==> config.mk <==
export PLATFORM = ihp-sg13g2
export DESIGN_NAME = spi_master_mf
export DESIGN_NICKNAME = d
export VERILOG_FILES = /design/src/rtl/spi_pkg.sv /design/src/rtl/spi_clk_gen.sv /design/src/rtl/spi_master_mf.sv
export SDC_FILE = /design/constraint.sdc
export NUM_CORES = 1
export LEC_CHECK = 0
export BUFFER_PORTS_ARGS = -buffer_cell sg13g2_buf_2
export CAP_MARGIN = 0
export CORE_UTILIZATION = 55
export DETAILED_ROUTE_END_ITERATION = 6
export PLACE_DENSITY = 0.89
export SKIP_LAST_GASP = 1
export SLEW_MARGIN = 20
export SYNTH_ARGS = -nofsm -noshare
export SYNTH_HDL_FRONTEND = slang
export SYNTH_SLANG_ARGS = --single-unit
==> constraint.sdc <==
create_clock -name clk -period 1.8 [get_ports clk]
set_input_delay 0.27 -clock clk [delete_from_list [all_inputs] [get_ports clk]]
set_output_delay 0.27 -clock clk [all_outputs]
set_load 0.01 [all_outputs]
==> src/rtl/spi_pkg.sv <==
// Shared types and constants for the multi-frame SPI master.
package spi_pkg;

   typedef enum logic [2:0] {
      IDLE  = 3'd0,
      SETUP = 3'd1,
      XFER  = 3'd2,
      HOLD  = 3'd3,
      DONE  = 3'd4
   } spi_state_t;

   // {cpol, cpha}
   localparam logic [1:0] SPI_MODE0 = 2'b00;
   localparam logic [1:0] SPI_MODE1 = 2'b01;
   localparam logic [1:0] SPI_MODE2 = 2'b10;
   localparam logic [1:0] SPI_MODE3 = 2'b11;

   function automatic int bit_cnt_w(input int total_bits);
      return $clog2(total_bits) + 1;
   endfunction

endpackage

==> src/rtl/spi_clk_gen.sv <==
// SCL half-period timebase: half_tick every clk_div+1 cycles, plus leading and
// trailing edge strobes derived from the current SCL level against cpol.
module spi_clk_gen #(
   parameter int DIV_W = 8
) (
   input  logic             clk,
   input  logic             rstn,
   input  logic             clr,
   input  logic             run,
   input  logic             xfer,
   input  logic             cpol,
   input  logic             scl,
   input  logic [DIV_W-1:0] clk_div,
   output logic             half_tick,
   output logic             lead,
   output logic             trail
);

   logic [DIV_W-1:0] cnt_r;

   // Half-period counter, restarted whenever a new transfer is accepted
   always_ff @(posedge clk or negedge rstn) begin
      if (!rstn) begin
         cnt_r <= '0;
      end else if (clr) begin
         cnt_r <= '0;
      end else if (run) begin
         if (cnt_r == clk_div) begin
            cnt_r <= '0;
         end else begin
            cnt_r <= cnt_r + DIV_W'(1);
         end
      end else begin
         cnt_r <= '0;
      end
   end

   // An edge leaving the idle level is the leading one
   always_comb begin
      half_tick = run && (cnt_r == clk_div);
      lead      = half_tick && xfer && (scl == cpol);
      trail     = half_tick && xfer && (scl != cpol);
   end

endmodule

==> src/rtl/spi_master_mf.sv <==
// Multi-frame SPI master: 1..MAX_FRAMES frames of FRAME_W bits, any CPOL/CPHA.
// Optional SPI_MST_LSB_FIRST_EN adds lsb_first for per-frame LSB-first order.
module spi_master_mf
   import spi_pkg::*;
#(
   parameter  int FRAME_W    = 8,
   parameter  int MAX_FRAMES = 16,
   parameter  int NUM_SS     = 2,
   parameter  int DIV_W      = 8,
   localparam int TOT_W      = FRAME_W * MAX_FRAMES,
   localparam int LEN_W      = $clog2(MAX_FRAMES),
   localparam int SS_W       = (NUM_SS > 1) ? $clog2(NUM_SS) : 1
) (
   input  logic              clk,
   input  logic              rstn,
   input  logic [TOT_W-1:0]  tx_buf,
   input  logic              start,
   input  logic [LEN_W-1:0]  len,
   input  logic              cpol,
   input  logic              cpha,
   input  logic [SS_W-1:0]   ss_sel,
   input  logic [DIV_W-1:0]  clk_div,
`ifdef SPI_MST_LSB_FIRST_EN
   input  logic              lsb_first,
`endif
   output logic [TOT_W-1:0]  rx_buf,
   output logic              busy,
   output logic              done,
   output logic              scl,
   output logic [NUM_SS-1:0] ss_n,
   output logic              mosi,
   input  logic              miso
);

   localparam int POS_W = $clog2(TOT_W);
   localparam int BI_W  = $clog2(FRAME_W);
   localparam int BC_W  = bit_cnt_w(TOT_W);

   spi_state_t          state_r;
   logic [TOT_W-1:0]    sh_tx_r;
   logic [LEN_W-1:0]    sh_len_r;
   logic                sh_cpol_r;
   logic                sh_cpha_r;
   logic [DIV_W-1:0]    sh_div_r;
   logic                sh_lsb_r;
   logic [BC_W-1:0]     bit_cnt_r;
   logic [LEN_W-1:0]    fr_r;
   logic [BI_W-1:0]     bi_r;
   logic [TOT_W-1:0]    rx_buf_r;
   logic                busy_r;
   logic                done_r;
   logic                scl_r;
   logic [NUM_SS-1:0]   ss_n_r;
   logic                mosi_r;

   logic                lsb_in_s;
   logic                accept_s;
   logic                run_s;
   logic                xfer_s;
   logic                half_tick_s;
   logic                lead_s;
   logic                trail_s;
   logic                first_bit_s;
   logic [NUM_SS-1:0]   ss_dec_s;
   logic [LEN_W-1:0]    nxt_fr_s;
   logic [BI_W-1:0]     nxt_bi_s;
   logic [POS_W-1:0]    pos_cur_s;
   logic [POS_W-1:0]    pos_nxt_s;
   logic [BC_W-1:0]     last_s;

`ifdef SPI_MST_LSB_FIRST_EN
   assign lsb_in_s = lsb_first;
`else
   assign lsb_in_s = 1'b0;
`endif

   // Flat buffer position of bit bi of frame fr; frame 0 occupies the top bits
   function automatic logic [POS_W-1:0] bit_pos(input logic [LEN_W-1:0] fr,
                                                input logic [BI_W-1:0]  bi,
                                                input logic             lsb);
      int p;
      if (lsb) begin
         p = TOT_W - FRAME_W - int'(fr) * FRAME_W + int'(bi);
      end else begin
         p = TOT_W - 1 - int'(fr) * FRAME_W - int'(bi);
      end
      return POS_W'(p);
   endfunction

   // Bit position bookkeeping and select decode
   always_comb begin
      accept_s    = (state_r == IDLE) && start;
      run_s       = (state_r == SETUP) || (state_r == XFER) || (state_r == HOLD);
      xfer_s      = (state_r == XFER);
      first_bit_s = lsb_in_s ? tx_buf[TOT_W-FRAME_W] : tx_buf[TOT_W-1];
      last_s      = BC_W'((int'(sh_len_r) + 1) * FRAME_W - 1);
      if (bi_r == BI_W'(FRAME_W - 1)) begin
         nxt_bi_s = '0;
         nxt_fr_s = fr_r + LEN_W'(1);
      end else begin
         nxt_bi_s = bi_r + BI_W'(1);
         nxt_fr_s = fr_r;
      end
      pos_cur_s = bit_pos(fr_r, bi_r, sh_lsb_r);
      pos_nxt_s = bit_pos(nxt_fr_s, nxt_bi_s, sh_lsb_r);
      ss_dec_s  = '1;
      for (int i = 0; i < NUM_SS; i++) begin
         if (ss_sel == SS_W'(i)) begin
            ss_dec_s[i] = 1'b0;
         end else begin
            ss_dec_s[i] = 1'b1;
         end
      end
   end

   spi_clk_gen #(.DIV_W(DIV_W)) u_clk_gen (
      .clk       (clk),
      .rstn      (rstn),
      .clr       (accept_s),
      .run       (run_s),
      .xfer      (xfer_s),
      .cpol      (sh_cpol_r),
      .scl       (scl_r),
      .clk_div   (sh_div_r),
      .half_tick (half_tick_s),
      .lead      (lead_s),
      .trail     (trail_s)
   );

   // Transfer sequencer with registered pin and status outputs
   always_ff @(posedge clk or negedge rstn) begin
      if (!rstn) begin
         state_r   <= IDLE;
         sh_tx_r   <= '0;
         sh_len_r  <= '0;
         sh_cpol_r <= 1'b0;
         sh_cpha_r <= 1'b0;
         sh_div_r  <= '0;
         sh_lsb_r  <= 1'b0;
         bit_cnt_r <= '0;
         fr_r      <= '0;
         bi_r      <= '0;
         rx_buf_r  <= '0;
         busy_r    <= 1'b0;
         done_r    <= 1'b0;
         scl_r     <= 1'b0;
         ss_n_r    <= '1;
         mosi_r    <= 1'b0;
      end else begin
         done_r <= 1'b0;
         case (state_r)
            IDLE: begin
               scl_r  <= cpol;
               busy_r <= 1'b0;
               if (start) begin
                  sh_tx_r   <= tx_buf;
                  sh_len_r  <= len;
                  sh_cpol_r <= cpol;
                  sh_cpha_r <= cpha;
                  sh_div_r  <= clk_div;
                  sh_lsb_r  <= lsb_in_s;
                  bit_cnt_r <= '0;
                  fr_r      <= '0;
                  bi_r      <= '0;
                  ss_n_r    <= ss_dec_s;
                  mosi_r    <= cpha ? 1'b0 : first_bit_s;
                  busy_r    <= 1'b1;
                  state_r   <= SETUP;
               end else begin
                  state_r <= IDLE;
               end
            end
            SETUP: begin
               scl_r <= sh_cpol_r;
               if (half_tick_s) begin
                  state_r <= XFER;
               end else begin
                  state_r <= SETUP;
               end
            end
            XFER: begin
               if (half_tick_s) begin
                  scl_r <= ~scl_r;
               end else begin
                  scl_r <= scl_r;
               end
               if (lead_s) begin
                  if (sh_cpha_r) begin
                     mosi_r <= sh_tx_r[pos_cur_s];
                  end else begin
                     rx_buf_r[pos_cur_s] <= miso;
                  end
               end else if (trail_s) begin
                  if (sh_cpha_r) begin
                     rx_buf_r[pos_cur_s] <= miso;
                  end
                  if (bit_cnt_r == last_s) begin
                     state_r <= HOLD;
                  end else begin
                     bit_cnt_r <= bit_cnt_r + BC_W'(1);
                     fr_r      <= nxt_fr_s;
                     bi_r      <= nxt_bi_s;
                     if (!sh_cpha_r) begin
                        mosi_r <= sh_tx_r[pos_nxt_s];
                     end
                  end
               end
            end
            HOLD: begin
               scl_r <= sh_cpol_r;
               if (half_tick_s) begin
                  ss_n_r  <= '1;
                  state_r <= DONE;
               end else begin
                  state_r <= HOLD;
               end
            end
            DONE: begin
               done_r  <= 1'b1;
               busy_r  <= 1'b0;
               mosi_r  <= 1'b0;
               state_r <= IDLE;
            end
            default: begin
               busy_r  <= 1'b0;
               ss_n_r  <= '1;
               state_r <= IDLE;
            end
         endcase
      end
   end

   assign rx_buf = rx_buf_r;
   assign busy   = busy_r;
   assign done   = done_r;
   assign scl    = scl_r;
   assign ss_n   = ss_n_r;
   assign mosi   = mosi_r;

endmodule

* Yosys cells after proc, flatten, opt, wreduce, memory -nomap -nowiden
Cells that the tools add are included.
** Cells by class
- Add/sub/neg operators :: 10
- $mul :: 0
- Div/mod/pow operators :: 0
- Magnitude comparators :: 3
- Eq/ne operators :: 21
- Shifts and indexed selects :: 0
- Muxes and demuxes :: 56
- Bitwise operators :: 2
- Reduce and logical (&&, ||, !) cells :: 24
** Operator list (number)
- 128-bit two-way mux :: 4
- 128-bit bitwise mux :: 1
- 8-bit two-way mux :: 7
- 3-bit two-way mux :: 9
- 4-bit two-way mux :: 5
- 8-bit by 1-bit adder with 8-bit output, second input constant :: 2
- 8-bit equality test :: 2
- 7-bit by 8-bit < comparator with 1-bit output, second input constant :: 2
- 1-bit two-way mux :: 16
- 2-bit != test, second input constant :: 8
- 8-bit one-hot mux with 2 select lines :: 1
- 1-bit binary-select mux with 7-bit select :: 2
- 7-bit by 4-bit subtractor with 7-bit output :: 2
- 7-bit subtractor, first input constant :: 2
- 3-bit != test, second input constant :: 4
- 3-bit one-hot mux with 4 select lines :: 1
- 4-bit one-hot mux with 2 select lines :: 1
- 8-bit by 1-bit subtractor with 8-bit output, second input constant :: 1
- 1-bit demux with 7-bit select :: 1
- 7-bit by 1-bit >= comparator with 1-bit output, second input constant :: 1
- 3-bit by 2-bit equality test with 1-bit output, second input constant :: 2
- 3-bit equality test, second input constant :: 2
- 1-bit logical AND :: 6
- 2-bit two-way mux :: 3
- other kinds (22) :: 31
** Storage, ports and cells
- Register bits after elaboration :: 302
- Latch bits :: 0
- Memory bits (writable) :: 0
- Bits in read-only memories :: 0
- Bits of input ports :: 147
- Output and inout port bits :: 134
- Logic and storage cells :: 132
- Memories kept :: 0

* Longest topological paths before layout
Gate-level depths: netlist of run 1.
- Word-level depth :: 11
- Gate-level depth with buffers :: 11
- Gate-level depth less buffers :: 7

* Hierarchy
A second synthesis of run 1 with hierarchy kept.
** Second synthesis, totals
- Cells, all modules :: 1232
- Area, all modules :: 27144.5 um^2
** Modules (own cells, without submodules)
- spi_master_mf :: times used 1, cells each 1184, area each 26306.2 um^2, sequential area each 14402.7 um^2
- spi_clk_gen :: times used 1, cells each 48, area each 838.3 um^2, sequential area each 391.9 um^2

* Least setup slack after synthesis of run 1
No wires, ideal clock.
- Kind :: reg-to-reg
- From :: reg u_clk_gen.cnt_r[4]
- To :: reg rx_buf_r[88], in the netlist rx_buf[88]
- Library setup time :: 0.118 ns
- Arrival time :: 1.365 ns
- Data required time :: 1.682 ns
- Slack :: 0.317 ns
- Cell stages (with the launch flop) :: 10
- Path buffers :: 2
- Clock period less this slack :: 1.483 ns
- Path through :: dfrbpq_1 -> buf_8 -> xnor2_1 -> nand4_1 -> nor4_2 -> nand3_1 -> buf_4 -> nor2_2 -> nand2_1 -> mux2_1
** Between the ends
- Longest elaborated chain between the ends :: 6
- Elaborated cells on any way between the ends :: 10
- Classes of those cells :: eq/ne (2); mux (1); reduce/logical (7)
** RTL lines
- start, declared :: RTL line spi_clk_gen.sv:19 : logic [DIV_W-1:0] cnt_r;
- start signal, assigned :: RTL line spi_clk_gen.sv:31 : cnt_r <= cnt_r + DIV_W'(1);
- 8-bit equality test (*) :: RTL line spi_clk_gen.sv:40 : half_tick = run && (cnt_r == clk_div);
- 1-bit logical AND (*) :: RTL line spi_clk_gen.sv:40
- 1-bit logical AND (*) :: RTL line spi_clk_gen.sv:41, spi_clk_gen.sv:42
- 1-bit logical AND (on tied branches) :: RTL line spi_clk_gen.sv:41, spi_clk_gen.sv:42
- 2-bit != test (no line) or 2-bit nonzero test (tied branches)
- 4-bit AND reduction (no line)
- end signal, assigned by index :: RTL line spi_master_mf.sv:191 : rx_buf_r[pos_cur_s] <= miso;
- end signal, assigned by index :: RTL line spi_master_mf.sv:195 : rx_buf_r[pos_cur_s] <= miso;
- end, declared :: RTL line spi_master_mf.sv:49 : logic [TOT_W-1:0] rx_buf_r;
Mark *: on every way between the ends. The rest lies on a longest branch, timed or not.
A chain may end at the register's enable or synchronous reset.

* Worst setup path in the final report of run 1
- From :: reg bi_r[1]
- To :: reg mosi_r, in the netlist mosi
** Between the ends
- Longest elaborated chain between the ends :: 11
- Elaborated cells on any way between the ends :: 17
- Classes of those cells :: add/sub (4); eq/ne (1); mux (12)
** RTL lines
- start, declared :: RTL line spi_master_mf.sv:48 : logic [BI_W-1:0] bi_r;
- start signal, assigned :: RTL line spi_master_mf.sv:202 : bi_r <= nxt_bi_s;
- 3-bit equality test :: RTL line spi_master_mf.sv:97 : if (bi_r == BI_W'(FRAME_W - 1)) begin
- 4-bit two-way mux :: RTL line spi_master_mf.sv:97
- 7-bit subtractor :: RTL line spi_master_mf.sv:85 : p = TOT_W - 1 - int'(fr) * FRAME_W - int'(bi);
- 7-bit by 4-bit subtractor with 7-bit output :: RTL line spi_master_mf.sv:85
- 1-bit binary-select mux with 7-bit select :: RTL line spi_master_mf.sv:204 : mosi_r <= sh_tx_r[pos_nxt_s];
- 1-bit two-way mux (implied by the code) :: RTL line spi_master_mf.sv:204
- 1-bit two-way mux :: RTL line spi_master_mf.sv:203 : if (!sh_cpha_r) begin
- 1-bit two-way mux :: RTL line spi_master_mf.sv:197 : if (bit_cnt_r == last_s) begin
- 1-bit two-way mux :: RTL line spi_master_mf.sv:193 : end else if (trail_s) begin
- 1-bit two-way mux (*) :: RTL line spi_master_mf.sv:187 : if (lead_s) begin
- 1-bit one-hot mux with 3 select lines (*) :: RTL line spi_master_mf.sv:151 : case (state_r)
- end signal, assigned :: RTL line spi_master_mf.sv:166 : mosi_r <= cpha ? 1'b0 : first_bit_s;
- end signal, assigned :: RTL line spi_master_mf.sv:189 : mosi_r <= sh_tx_r[pos_cur_s];
- end signal, assigned :: RTL line spi_master_mf.sv:204
- end, declared :: RTL line spi_master_mf.sv:54 : logic mosi_r;
Mark *: on every way between the ends. The rest lies on a longest branch, timed or not. The select of a mux whose other input is x is not followed.

==> run_results.csv, run 1 <==
group,metric,value,unit
run_status,outcome,"finished, final reports clean",
route,wl_per_cell,36.64,µm
sta,fanout_violations,0,
clocking,cts_buffer_depth,3,
power,peakVddDrop,5359,µV
sta,setup-violations-final,0,
logic_synthesis,ys_seq_area_share,54.30,%
logic_synthesis,yosysMostFrequentCell,"mux2_1",
logic_synthesis,synthSimpleGateAreaFrac,10.86,%
logic_synthesis,synth_cell_types,34,
logic_synthesis,synth_top_area_share,54.30,%
clocking,cts_buffers,47,
clocking,cts_tree,"done",
global_route,antenna_found_initial,0,
logic_synthesis,synth.area.mux_share,25.70,%
logic_synthesis,synth_comb_area_leader,"multiplexers",
global_route,grtUsagemetal2,28.69,%
critical_path,crit_arrival,1.93,ns
floorplan,initial_utilization,55.92,%
sta,drv_slew,0,
route,firstDrtPassIters,5,
logic_synthesis,syn_area,27250,µm²
sta,setup_ws,0.05490,ns
critical_path,slowest_delay,0.27,ns
logic_synthesis,synth_compound_area_share,4.086,%
flow_run,cap_violations,0,
worst_hold_path,hold_class,"in -> reg",
global_route,grt_pass1_wl,91490,µm
floorplan,core-area,48720,µm²
global_route,grt_overflow,0,
placement,detailed_place_hpwl,48300,µm
placement,port_buffers,280,
floorplan,rows,58,
floorplan,die_y,257.6,µm
global_route,grtUsageTotal,11.97,%
clocking,clockRootBuffer,"buf_8",
logic_synthesis,synth_xor_area_share,1.705,%
critical_path,crit_slowest_cell,"mux2_1",
floorplan,io_pins,281,
route,drtAntennaViolNets,0,
critical_path,cp-end-kind,"flop",
logic_synthesis,synth_common_cells,"mux2_1 (325), dfrbpq_1 (302), nand2_1 (165)",
power,power_density,458.7,nW/µm²
power,p_leak,1262,nW
logic_synthesis,netlist_instances,1259,
critical_path,cp-start-kind,"flop",
floorplan,dieArea,66340,µm²
global_route,use_metal3,19.36,%
sta,fin_skew,0.01509,ns
sta,fin_crit,1.745,ns
global_route,metal4_usage,0.7821,%
global_route,grt_max_degree,9,
logic_synthesis,yosys_warnings,1,
clocking,clkTransAtPathRegs,0.03,ns
final_layout,fin_util,67.86,%
final_layout,area_growth_syn_to_layout,21.35,%
placement,routabilityCongestion,0.5690,
logic_synthesis,syn-num-nets,1406,
floorplan,tapcell.inserted,0,
logic_synthesis,synth_area_leader_cell,"dfrbpq_1",
critical_path,cp_top_family,"simple AND/OR/NAND/NOR gates",
route,wl,62390,µm
sta,hold_violations,0,
route,viasPerCell,6.709,
logic_synthesis,synth_ff_type,"dfrbpq_1",
route,drcViolationCount,0,
global_route,grt_pass1_vias,11850,
sta,rsz0062_at_grt,"true",
clocking,clock-sinks,302,
route,drtIter0Drc,858,
final_layout,antenna-diode-count,0,
sta,min_period_over_period,96.95,%
logic_synthesis,netlist_top_cells_area,"dfrbpq_1 (54%), mux2_1 (22%), nand2_1 (4.4%), mux4_1 (4.1%), buf_1 (1.7%)",
final_layout,drive_gt1_share,24.31,%
clocking,insertion_delay,0.31,ns
critical_path,crit_path_max_fanout,8,
floorplan,die_w,257.6,µm
critical_path,critPathKind,"reg -> reg",
sta,slew_headroom,84.89,%
clocking,htreeDepth,3,
critical_path,path_cells,"buf_1, mux2_1, mux4_1, a22oi_1, nand4_1, and4_1, nor4_1, nor4_1",
logic_synthesis,ys_ff_latch,302,
logic_synthesis,syn_avg_cell_area,21.64,µm²
sta,worstMarginPinSlew,0.3788,ns
critical_path,cpMostUsedCell,"nor4_1",
critical_path,path_buf_inv,1,
route,vias,11430,
global_route,busiest_layer,"Metal2",
placement,dpl_worst_slack,-0.02016,ns
critical_path,critPathRequiredTime,1.98,ns
clocking,cts_hold_buf,0,
final_layout,nets,1849,
sta,clock.fmax,573.0,MHz
-- kinds of logic (layout without fill, tap and decap cells) --
family | count (synthesis) | in the layout
buf+inv | 113 | 557
xor+xnor | 32 | 32
mux | 354 | 354
flops | 302 | 302
simple gates | 352 | 352
compound gates | 106 | 106
-- report_power, final --
part	internal (W)	switching [W]
Clock	0.00359	0.00192
Combinational	0.000239	0.000260
Sequential	0.00909	0.0000683
Total	0.0129	0.00225
-- cell type report --
class	count	area, µm²
fillers	2016	15660
inverters	18	99.79
multi-input cells	844	11550
repair buffers	489	4589
flip-flops and latches	302	14800
clock buffers	49	2027
clock inverters	1	7.258
-- registers in the layout (all words and copies together), names as in the netlist --
signal	flops
bi_r	3
bit_cnt_r	8
busy	1
done	1
fr_r	4
mosi	1
rx_buf	128
scl	1
sh_cpha_r	1
sh_cpol_r	1
sh_div_r	8
sh_len_r	4
sh_tx_r	128
ss_n	2
state_r	3
u_clk_gen.cnt_r	8
-- per-layer routing --
layer | routed length, µm | up-vias
Metal2 | 30950 | 5385
Metal1 | - | 5611
Metal3 | 28210 | 425
Metal4 | 3189 | 5
Metal5 | 48 | -
-- path summary, 6_finish.rpt --
check	to	startpoint	slack [ns]	cells after the start
hold reg to reg	rx_buf[9]	rx_buf[9]	0.31	1
setup reg to reg	mosi	bi_r[1]	0.05	8
hold / removal	sh_tx_r[96]	tx_buf[96]	0.15	2
min in group asynchronous	sh_tx_r[127]	rstn	0.37	2
max in group asynchronous	rx_buf[65]	rstn	0.83	4
setup / recovery	mosi	bi_r[1]	0.05	8
-- metrics by stage --
| stage | TNS [ns] | power [W] | instance area (µm²) | instances | hold slack, ns |
|---|---|---|---|---|---|
| floorplan | 0 | 0.009320 | 27250 | 1259 | 0.2892 |
| global placement | 0 | 0.009694 | 30820 | 1642 | 0.2934 |
| detailed placement | -0.02016 | 0.009714 | 30840 | 1644 | 0.3067 |
| CTS | 0 | 0.01517 | 32870 | 1694 | 0.1242 |
| global route | -0.2242 | 0.01545 | 33060 | 1703 | 0.1122 |
| finish | 0 | 0.01517 | 33060 | 1703 | 0.1502 |
-- cell usage in the layout (no fill, tap or decap), types with 22 or more instances in the layout --
cell	n
dfrbpq_1	301
buf_1	151
o21ai_1	36
mux2_1	325
a21oi_1	25
buf_2	303
nand2_1	165
xnor2_1	22
buf_16	40
mux4_1	29
buf_8	35
nor2_1	43
-- repair_timing --
item	CTS	global route
resized for setup	1	4
setup buffers	0	9
endpoints found under the setup margin	2	126
pin swaps	1	10
No activity file was read; power rests on OpenSTA's default activity.
==> inputs of run 2 (changes only) <==
- CORE_MARGIN: unset -> 17
- PLACE_DENSITY: 0.89 -> 0.78
- REMOVE_ABC_BUFFERS: unset -> 1
==> run 2 against run 1 <==
- die area shrank 0.78%
- cell area fell by 0.60%
- routed wire length decreased by 5.7%
- worst hold slack got worse by 0.018 ns
- clock power about the same
- clock-buffer cell count unchanged
- non-clock buffer count shrank 1
- sequential power barely moved
- critical endpoint is now rx_buf[20]
- maximum frequency up 2.4%
- combinational power fell by 1%
- register-to-register slack better by 0.04 ns
==> run_results.csv, run 2 (synthesized netlist as in run 1, its figures left out) <==
group,metric,value,unit
final_layout,mostFrequentLayoutCell,"mux2_1",
sta,fin_crit,1.705,ns
placement,dp.cells,1643,
floorplan,io_pins,281,
global_route,grt_pass1_wl,88040,µm
sta,hold_violations,0,
clocking,insertion_delay,0.31,ns
route,wl,58860,µm
clocking,cts_tree,"done",
global_route,antenna_found_initial,0,
critical_path,crit_slowest_cell,"dfrbpq_1",
route,drcViolationCount,0,
clocking,cts_hold_buf,0,
global_route,grtUsagemetal2,26.69,%
run_status,outcome,"finished, final reports clean",
route,vias,11110,
sta,setup_tns,0,ns
power,p_leak,1239,nW
route,viasPerCell,6.529,
global_route,grtUsageTotal,11.44,%
sta,clock.fmax,586.5,MHz
floorplan,die_w,256.6,µm
critical_path,critPathRequiredTime,1.98,ns
power,power_density,460.6,nW/µm²
final_layout,fillerInstances,2167,
global_route,grt_max_degree,9,
critical_path,crit_start,"u_clk_gen.cnt_r[5]",
floorplan,initial_utilization,55.92,%
clocking,cts_buffers,47,
route,drtIter0Drc,640,
global_route,use_metal3,19.51,%
placement,detailed_place_hpwl,46710,µm
critical_path,critPathKind,"reg -> reg",
floorplan,die_y,256.6,µm
clocking,clock-sinks,302,
clocking,clockRootBuffer,"buf_8",
final_layout,area_growth_syn_to_layout,20.62,%
critical_path,crit_path_max_fanout,8,
power,peakVddDrop,10520,µV
sta,setup-violations-final,0,
final_layout,antenna-diode-count,0,
clocking,cts_buffer_depth,3,
sta,worstMarginPinSlew,0.4201,ns
final_layout,nets,1848,
sta,slew_headroom,83.25,%
sta,fin_skew,0.009569,ns
power,power,0.01514,W
global_route,metal4_usage,0.2361,%
final_layout,multi_input_area,11550,µm²
route,firstDrtPassIters,4,
placement,port_buffers,280,
final_layout,final_cell_mix,"mux2_1 (325), buf_2 (311), dfrbpq_1 (301), nand2_1 (164), buf_1 (156)",
flow_run,cap_violations,0,
sta,fanout_violations,0,
floorplan,tapcell.inserted,0,
critical_path,slowest_delay,0.22,ns
global_route,busiest_layer,"Metal2",
final_layout,regArea,14800,µm²
critical_path,crit-reg2reg-launch,"u_clk_gen.cnt_r[5]",
final_layout,layout.cells.non_filler,1702,
worst_hold_path,hold_class,"in -> reg",
critical_path,cp-end-kind,"flop",
critical_path,cp-start-kind,"flop",
floorplan,dieArea,65830,µm²
clocking,htreeDepth,3,
critical_path,path_cells,"xnor2_1, nand4_1, buf_4, nor4_2, buf_2, nand2_2, nor2_2, nand2_1, mux2_1",
route,wl_per_cell,34.58,µm
floorplan,rows,58,
final_layout,drive_gt1_share,23.97,%
clocking,clkTransAtPathRegs,0.03,ns
sta,min_period_over_period,94.72,%
sta,drv_slew,0,
route,drtAntennaViolNets,0,
global_route,grt_pass1_vias,11600,
critical_path,crit_arrival,1.89,ns
floorplan,core-area,48720,µm²
critical_path,path_buf_inv,2,
critical_path,cp_top_family,"simple AND/OR/NAND/NOR gates",
global_route,grt_overflow,0,
placement,routabilityCongestion,0.5660,
worst_hold_path,min_from,"tx_buf[65]",
-- run 2: stage by stage --
stage	utilization [%]	hold WS, ns	setup slack (ns)	cell area (µm²)
2_1_floorplan	-	0.2892	-1.435	26430
3_3_place_gp	62.92	0.2913	0.06647	30660
3_5_place_dp	62.94	0.2952	0.04465	30670
4_1_cts	67.11	0.1056	0.03419	32700
5_1_grt	67.45	0.1160	-0.04020	32870
6_report	67.45	0.1318	0.09509	32870
-- run 2: per-layer routing --
layer	wire length (µm)	vias to the layer above
Metal5	0	-
Metal3	28000	275
Metal1	-	5602
Metal4	1598	0
Metal2	29260	5236
-- run 2: final cells by class --
type | instances | share of cell area (%)
Sequential cell | 302 | 45.02
Multi-Input combinational cell | 844 | 35.14
Timing Repair Buffer | 488 | 13.34
Clock buffer | 49 | 6.166
Inverter | 18 | 0.3036
Clock inverter | 1 | 0.02208
-- run 2: worst min-delay path, delay by kind of cell --
kind / cells / cell delay [ns]
buf+inv: 1 / 0.06
simple gates: 1 / 0.03
compound gates: 1 / 0.04
-- run 2: path summary, 6_finish.rpt --
check | slack (ns) | cells past startpoint | to
min in group asynchronous | 0.37 | 2 | bi_r[1]
max reg2reg | 0.1 | 9 | rx_buf[20]
max in group asynchronous | 0.94 | 4 | rx_buf[19]
min reg2reg | 0.30 | 2 | busy
min | 0.13 | 3 | sh_tx_r[65]
max | 0.1 | 9 | rx_buf[20]
-- run 2: report_power, final --
part / total [W] / internal [W] / switching, W
registers: 0.00915 / 0.00909 / 0.0000645
clock network: 0.00549 / 0.00359 / 0.00190
logic: 0.000494 / 0.000241 / 0.000252
total: 0.0151 / 0.0129 / 0.00222
-- run 2: timing repair --
| item | 4_1_cts | 5_1_grt |
|---|---|---|
| gates resized for setup | 0 | 6 |
| setup endpoints to repair | 0 | 139 |
| setup buffers | 0 | 9 |
==> inputs of run 3 (changes only) <==
- PLACE_DENSITY: 0.78 -> 0.91
==> run 3 against run 2 <==
- flip-flop and latch count did not move
- sequential power barely moved
- global-route usage rose by 0.58 points
- sequential share of layout area rose by 0.082 points
- critical endpoint is now mosi
- worst hold slack improved by 0.0061 ns
- cell area fell by 0.19%
- critical path type unchanged
- die area did not move
- via count rose by 2.8%
- highest routed layer is now Metal5
==> run_results.csv, run 3 (synthesized netlist as in run 1, its figures left out) <==
group,metric,value,unit
run_status,outcome,"finished, final reports clean",
final_layout,final_cell_mix,"mux2_1 (325), buf_2 (318), dfrbpq_1 (302), nand2_1 (165), buf_1 (139)",
sta,slew_headroom,84.60,%
global_route,grt_pass1_vias,11720,
power,p_leak,1267,nW
clocking,cts_buffer_depth,3,
route,drtIter0Drc,828,
power,p_int,0.01292,W
placement,routabilityCongestion,0.5938,
floorplan,dieArea,65830,µm²
route,route.metal3.wl,27780,µm
floorplan,die_w,256.6,µm
global_route,grt_pass1_wl,91530,µm
floorplan,initial_utilization,55.92,%
power,clockPowerShare,36.4,%
worst_hold_path,hold_class,"in -> reg",
route,firstDrtPassIters,4,
power,power,0.01519,W
sta,setup_ws,0.06329,ns
route,drtAntennaViolNets,0,
power,combPwrFrac,3.3,%
critical_path,path_cells,"buf_2, buf_2, buf_1, o21ai_1, o21ai_1, nand3_1, a221oi_1, nor4_1, nor4_1",
global_route,grtUsageTotal,12.02,%
clocking,insertion_delay,0.31,ns
critical_path,critPathKind,"reg -> reg",
critical_path,crit_path_max_fanout,8,
global_route,antenna_found_initial,0,
critical_path,crit_slowest_cell,"dfrbpq_1",
sta,fin_skew,0.01076,ns
route,wl_metal2,31430,µm
power,peakVddDrop,7440,µV
floorplan,core-area,48720,µm²
sta,setup-violations-final,0,
clocking,htreeDepth,3,
global_route,grt_overflow,0,
critical_path,critPathRequiredTime,1.97,ns
clocking,clock-sinks,302,
placement,detailed_place_hpwl,47320,µm
route,wl,62200,µm
critical_path,crit_arrival,1.91,ns
critical_path,cp-end-kind,"flop",
final_layout,nets,1838,
placement,dpl_worst_slack,0.06923,ns
final_layout,mostFrequentLayoutCell,"mux2_1",
sta,rsz0062_at_grt,"true",
power,switching_share,14.98,%
floorplan,tapcell.inserted,0,
sta,fanout_violations,0,
critical_path,path_buf_inv,3,
clocking,clkTransAtPathRegs,0.03,ns
sta,clock.fmax,575.8,MHz
route,viasPerCell,6.755,
global_route,grt_max_degree,9,
final_layout,multi_input_area,11540,µm²
critical_path,rr_worst_depth,9,
clocking,cts_tree,"done",
sta,fin_crit,1.737,ns
sta,worstMarginPinSlew,0.3862,ns
sta,min_period_over_period,96.48,%
final_layout,drive_gt1_share,24.35,%
sta,hold_violations,0,
final_layout,regArea,14790,µm²
placement,dp.cells,1630,
floorplan,rows,58,
power,power_density,463.2,nW/µm²
sta,setup_tns,0,ns
final_layout,antenna-diode-count,0,
power,seq_power_share,60.3,%
critical_path,cp-start-kind,"flop",
route,dr_wl_metal4,2930,µm
power,switching_power,0.002276,W
clocking,cts_buffers,47,
clocking,cts_hold_buf,0,
final_layout,layout.cells.non_filler,1692,
final_layout,fillerInstances,2039,
final_layout,fin_util,67.32,%
critical_path,cp_top_family,"buffers and inverters",
route,wl_per_cell,36.76,µm
critical_path,slowest_delay,0.31,ns
sta,drv_slew,0,
critical_path,cp.depth,9,
flow_run,cap_violations,0,
floorplan,die_y,256.6,µm
worst_hold_path,whs_path_depth,3,
clocking,clockRootBuffer,"buf_8",
placement,port_buffers,280,
route,dr.max_layer_used,"Metal5",
route,vias,11430,
final_layout,area_growth_syn_to_layout,20.39,%
route,drcViolationCount,0,
floorplan,io_pins,281,
==> run 3: cell types whose count changed in the layout (fill, tap and decap cells not counted), sizes merged <==
cell | previous run | this run
buf | 537 | 527
==> run 3: cell type report <==
| cell class | count | area share, % |
|---|---|---|
| Clock inverter | 1 | 0.02213 |
| Timing Repair Buffer | 478 | 13.21 |
| Multi-Input combinational cell | 844 | 35.18 |
| Clock buffer | 49 | 6.178 |
| Inverter | 18 | 0.3042 |
| Sequential cell | 302 | 45.10 |
==> run 3: routing by layer <==
| metal | up-vias | track usage, % |
|---|---|---|
| Metal1 | 5590 | - |
| Metal2 | 5409 | 29.80 |
| Metal3 | 418 | 18.72 |
| Metal4 | 12 | 0.6755 |
| Metal5 | - | 0.03162 |
==> run 3: power groups by stage <==
stage,sequential [W],combinational [W],clock [W]
floorplan,0.00923,0.0000693,0
global placement,0.00922,0.000479,0
detailed placement,0.00922,0.000495,0
CTS,0.00916,0.000503,0.00553
global route,0.00916,0.000539,0.00576
finish,0.00916,0.000506,0.00553
==> run 3: final timing paths <==
path,from,endpoint,slack [ns]
worst max-delay path,fr_r[0],mosi,0.06
max in group asynchronous,rstn,rx_buf[96],0.86
worst min register to register,state_r[2],busy,0.29
min in group asynchronous,rstn,bit_cnt_r[6],0.44
worst max register to register,fr_r[0],mosi,0.06
worst min-delay path,cpha,sh_cpha_r,0.14
==> run 3: stage by stage <==
step           cell area (µm²)  hold slack [ns]
3_3_place_gp             30550           0.2887
5_1_grt                  32800           0.1154
6_report                 32800           0.1379
4_1_cts                  32580           0.1241
2_1_floorplan            26430           0.2892
3_5_place_dp             30550           0.2861
==> run 3: worst register-to-register path, stage by stage, from the launching register on <==
cell and delay [ns]:
dfrbpq_1 0.31, buf_2 0.20, buf_2 0.14, buf_1 0.17, o21ai_1 0.11, o21ai_1 0.14, nand3_1 0.14, a221oi_1 0.18
nor4_1 0.08, nor4_1 0.12
==> run 3: repair_timing <==
action	in CTS	in global routing
gates resized for setup	0	2
endpoints found under the setup margin	0	83
setup buffers	0	12
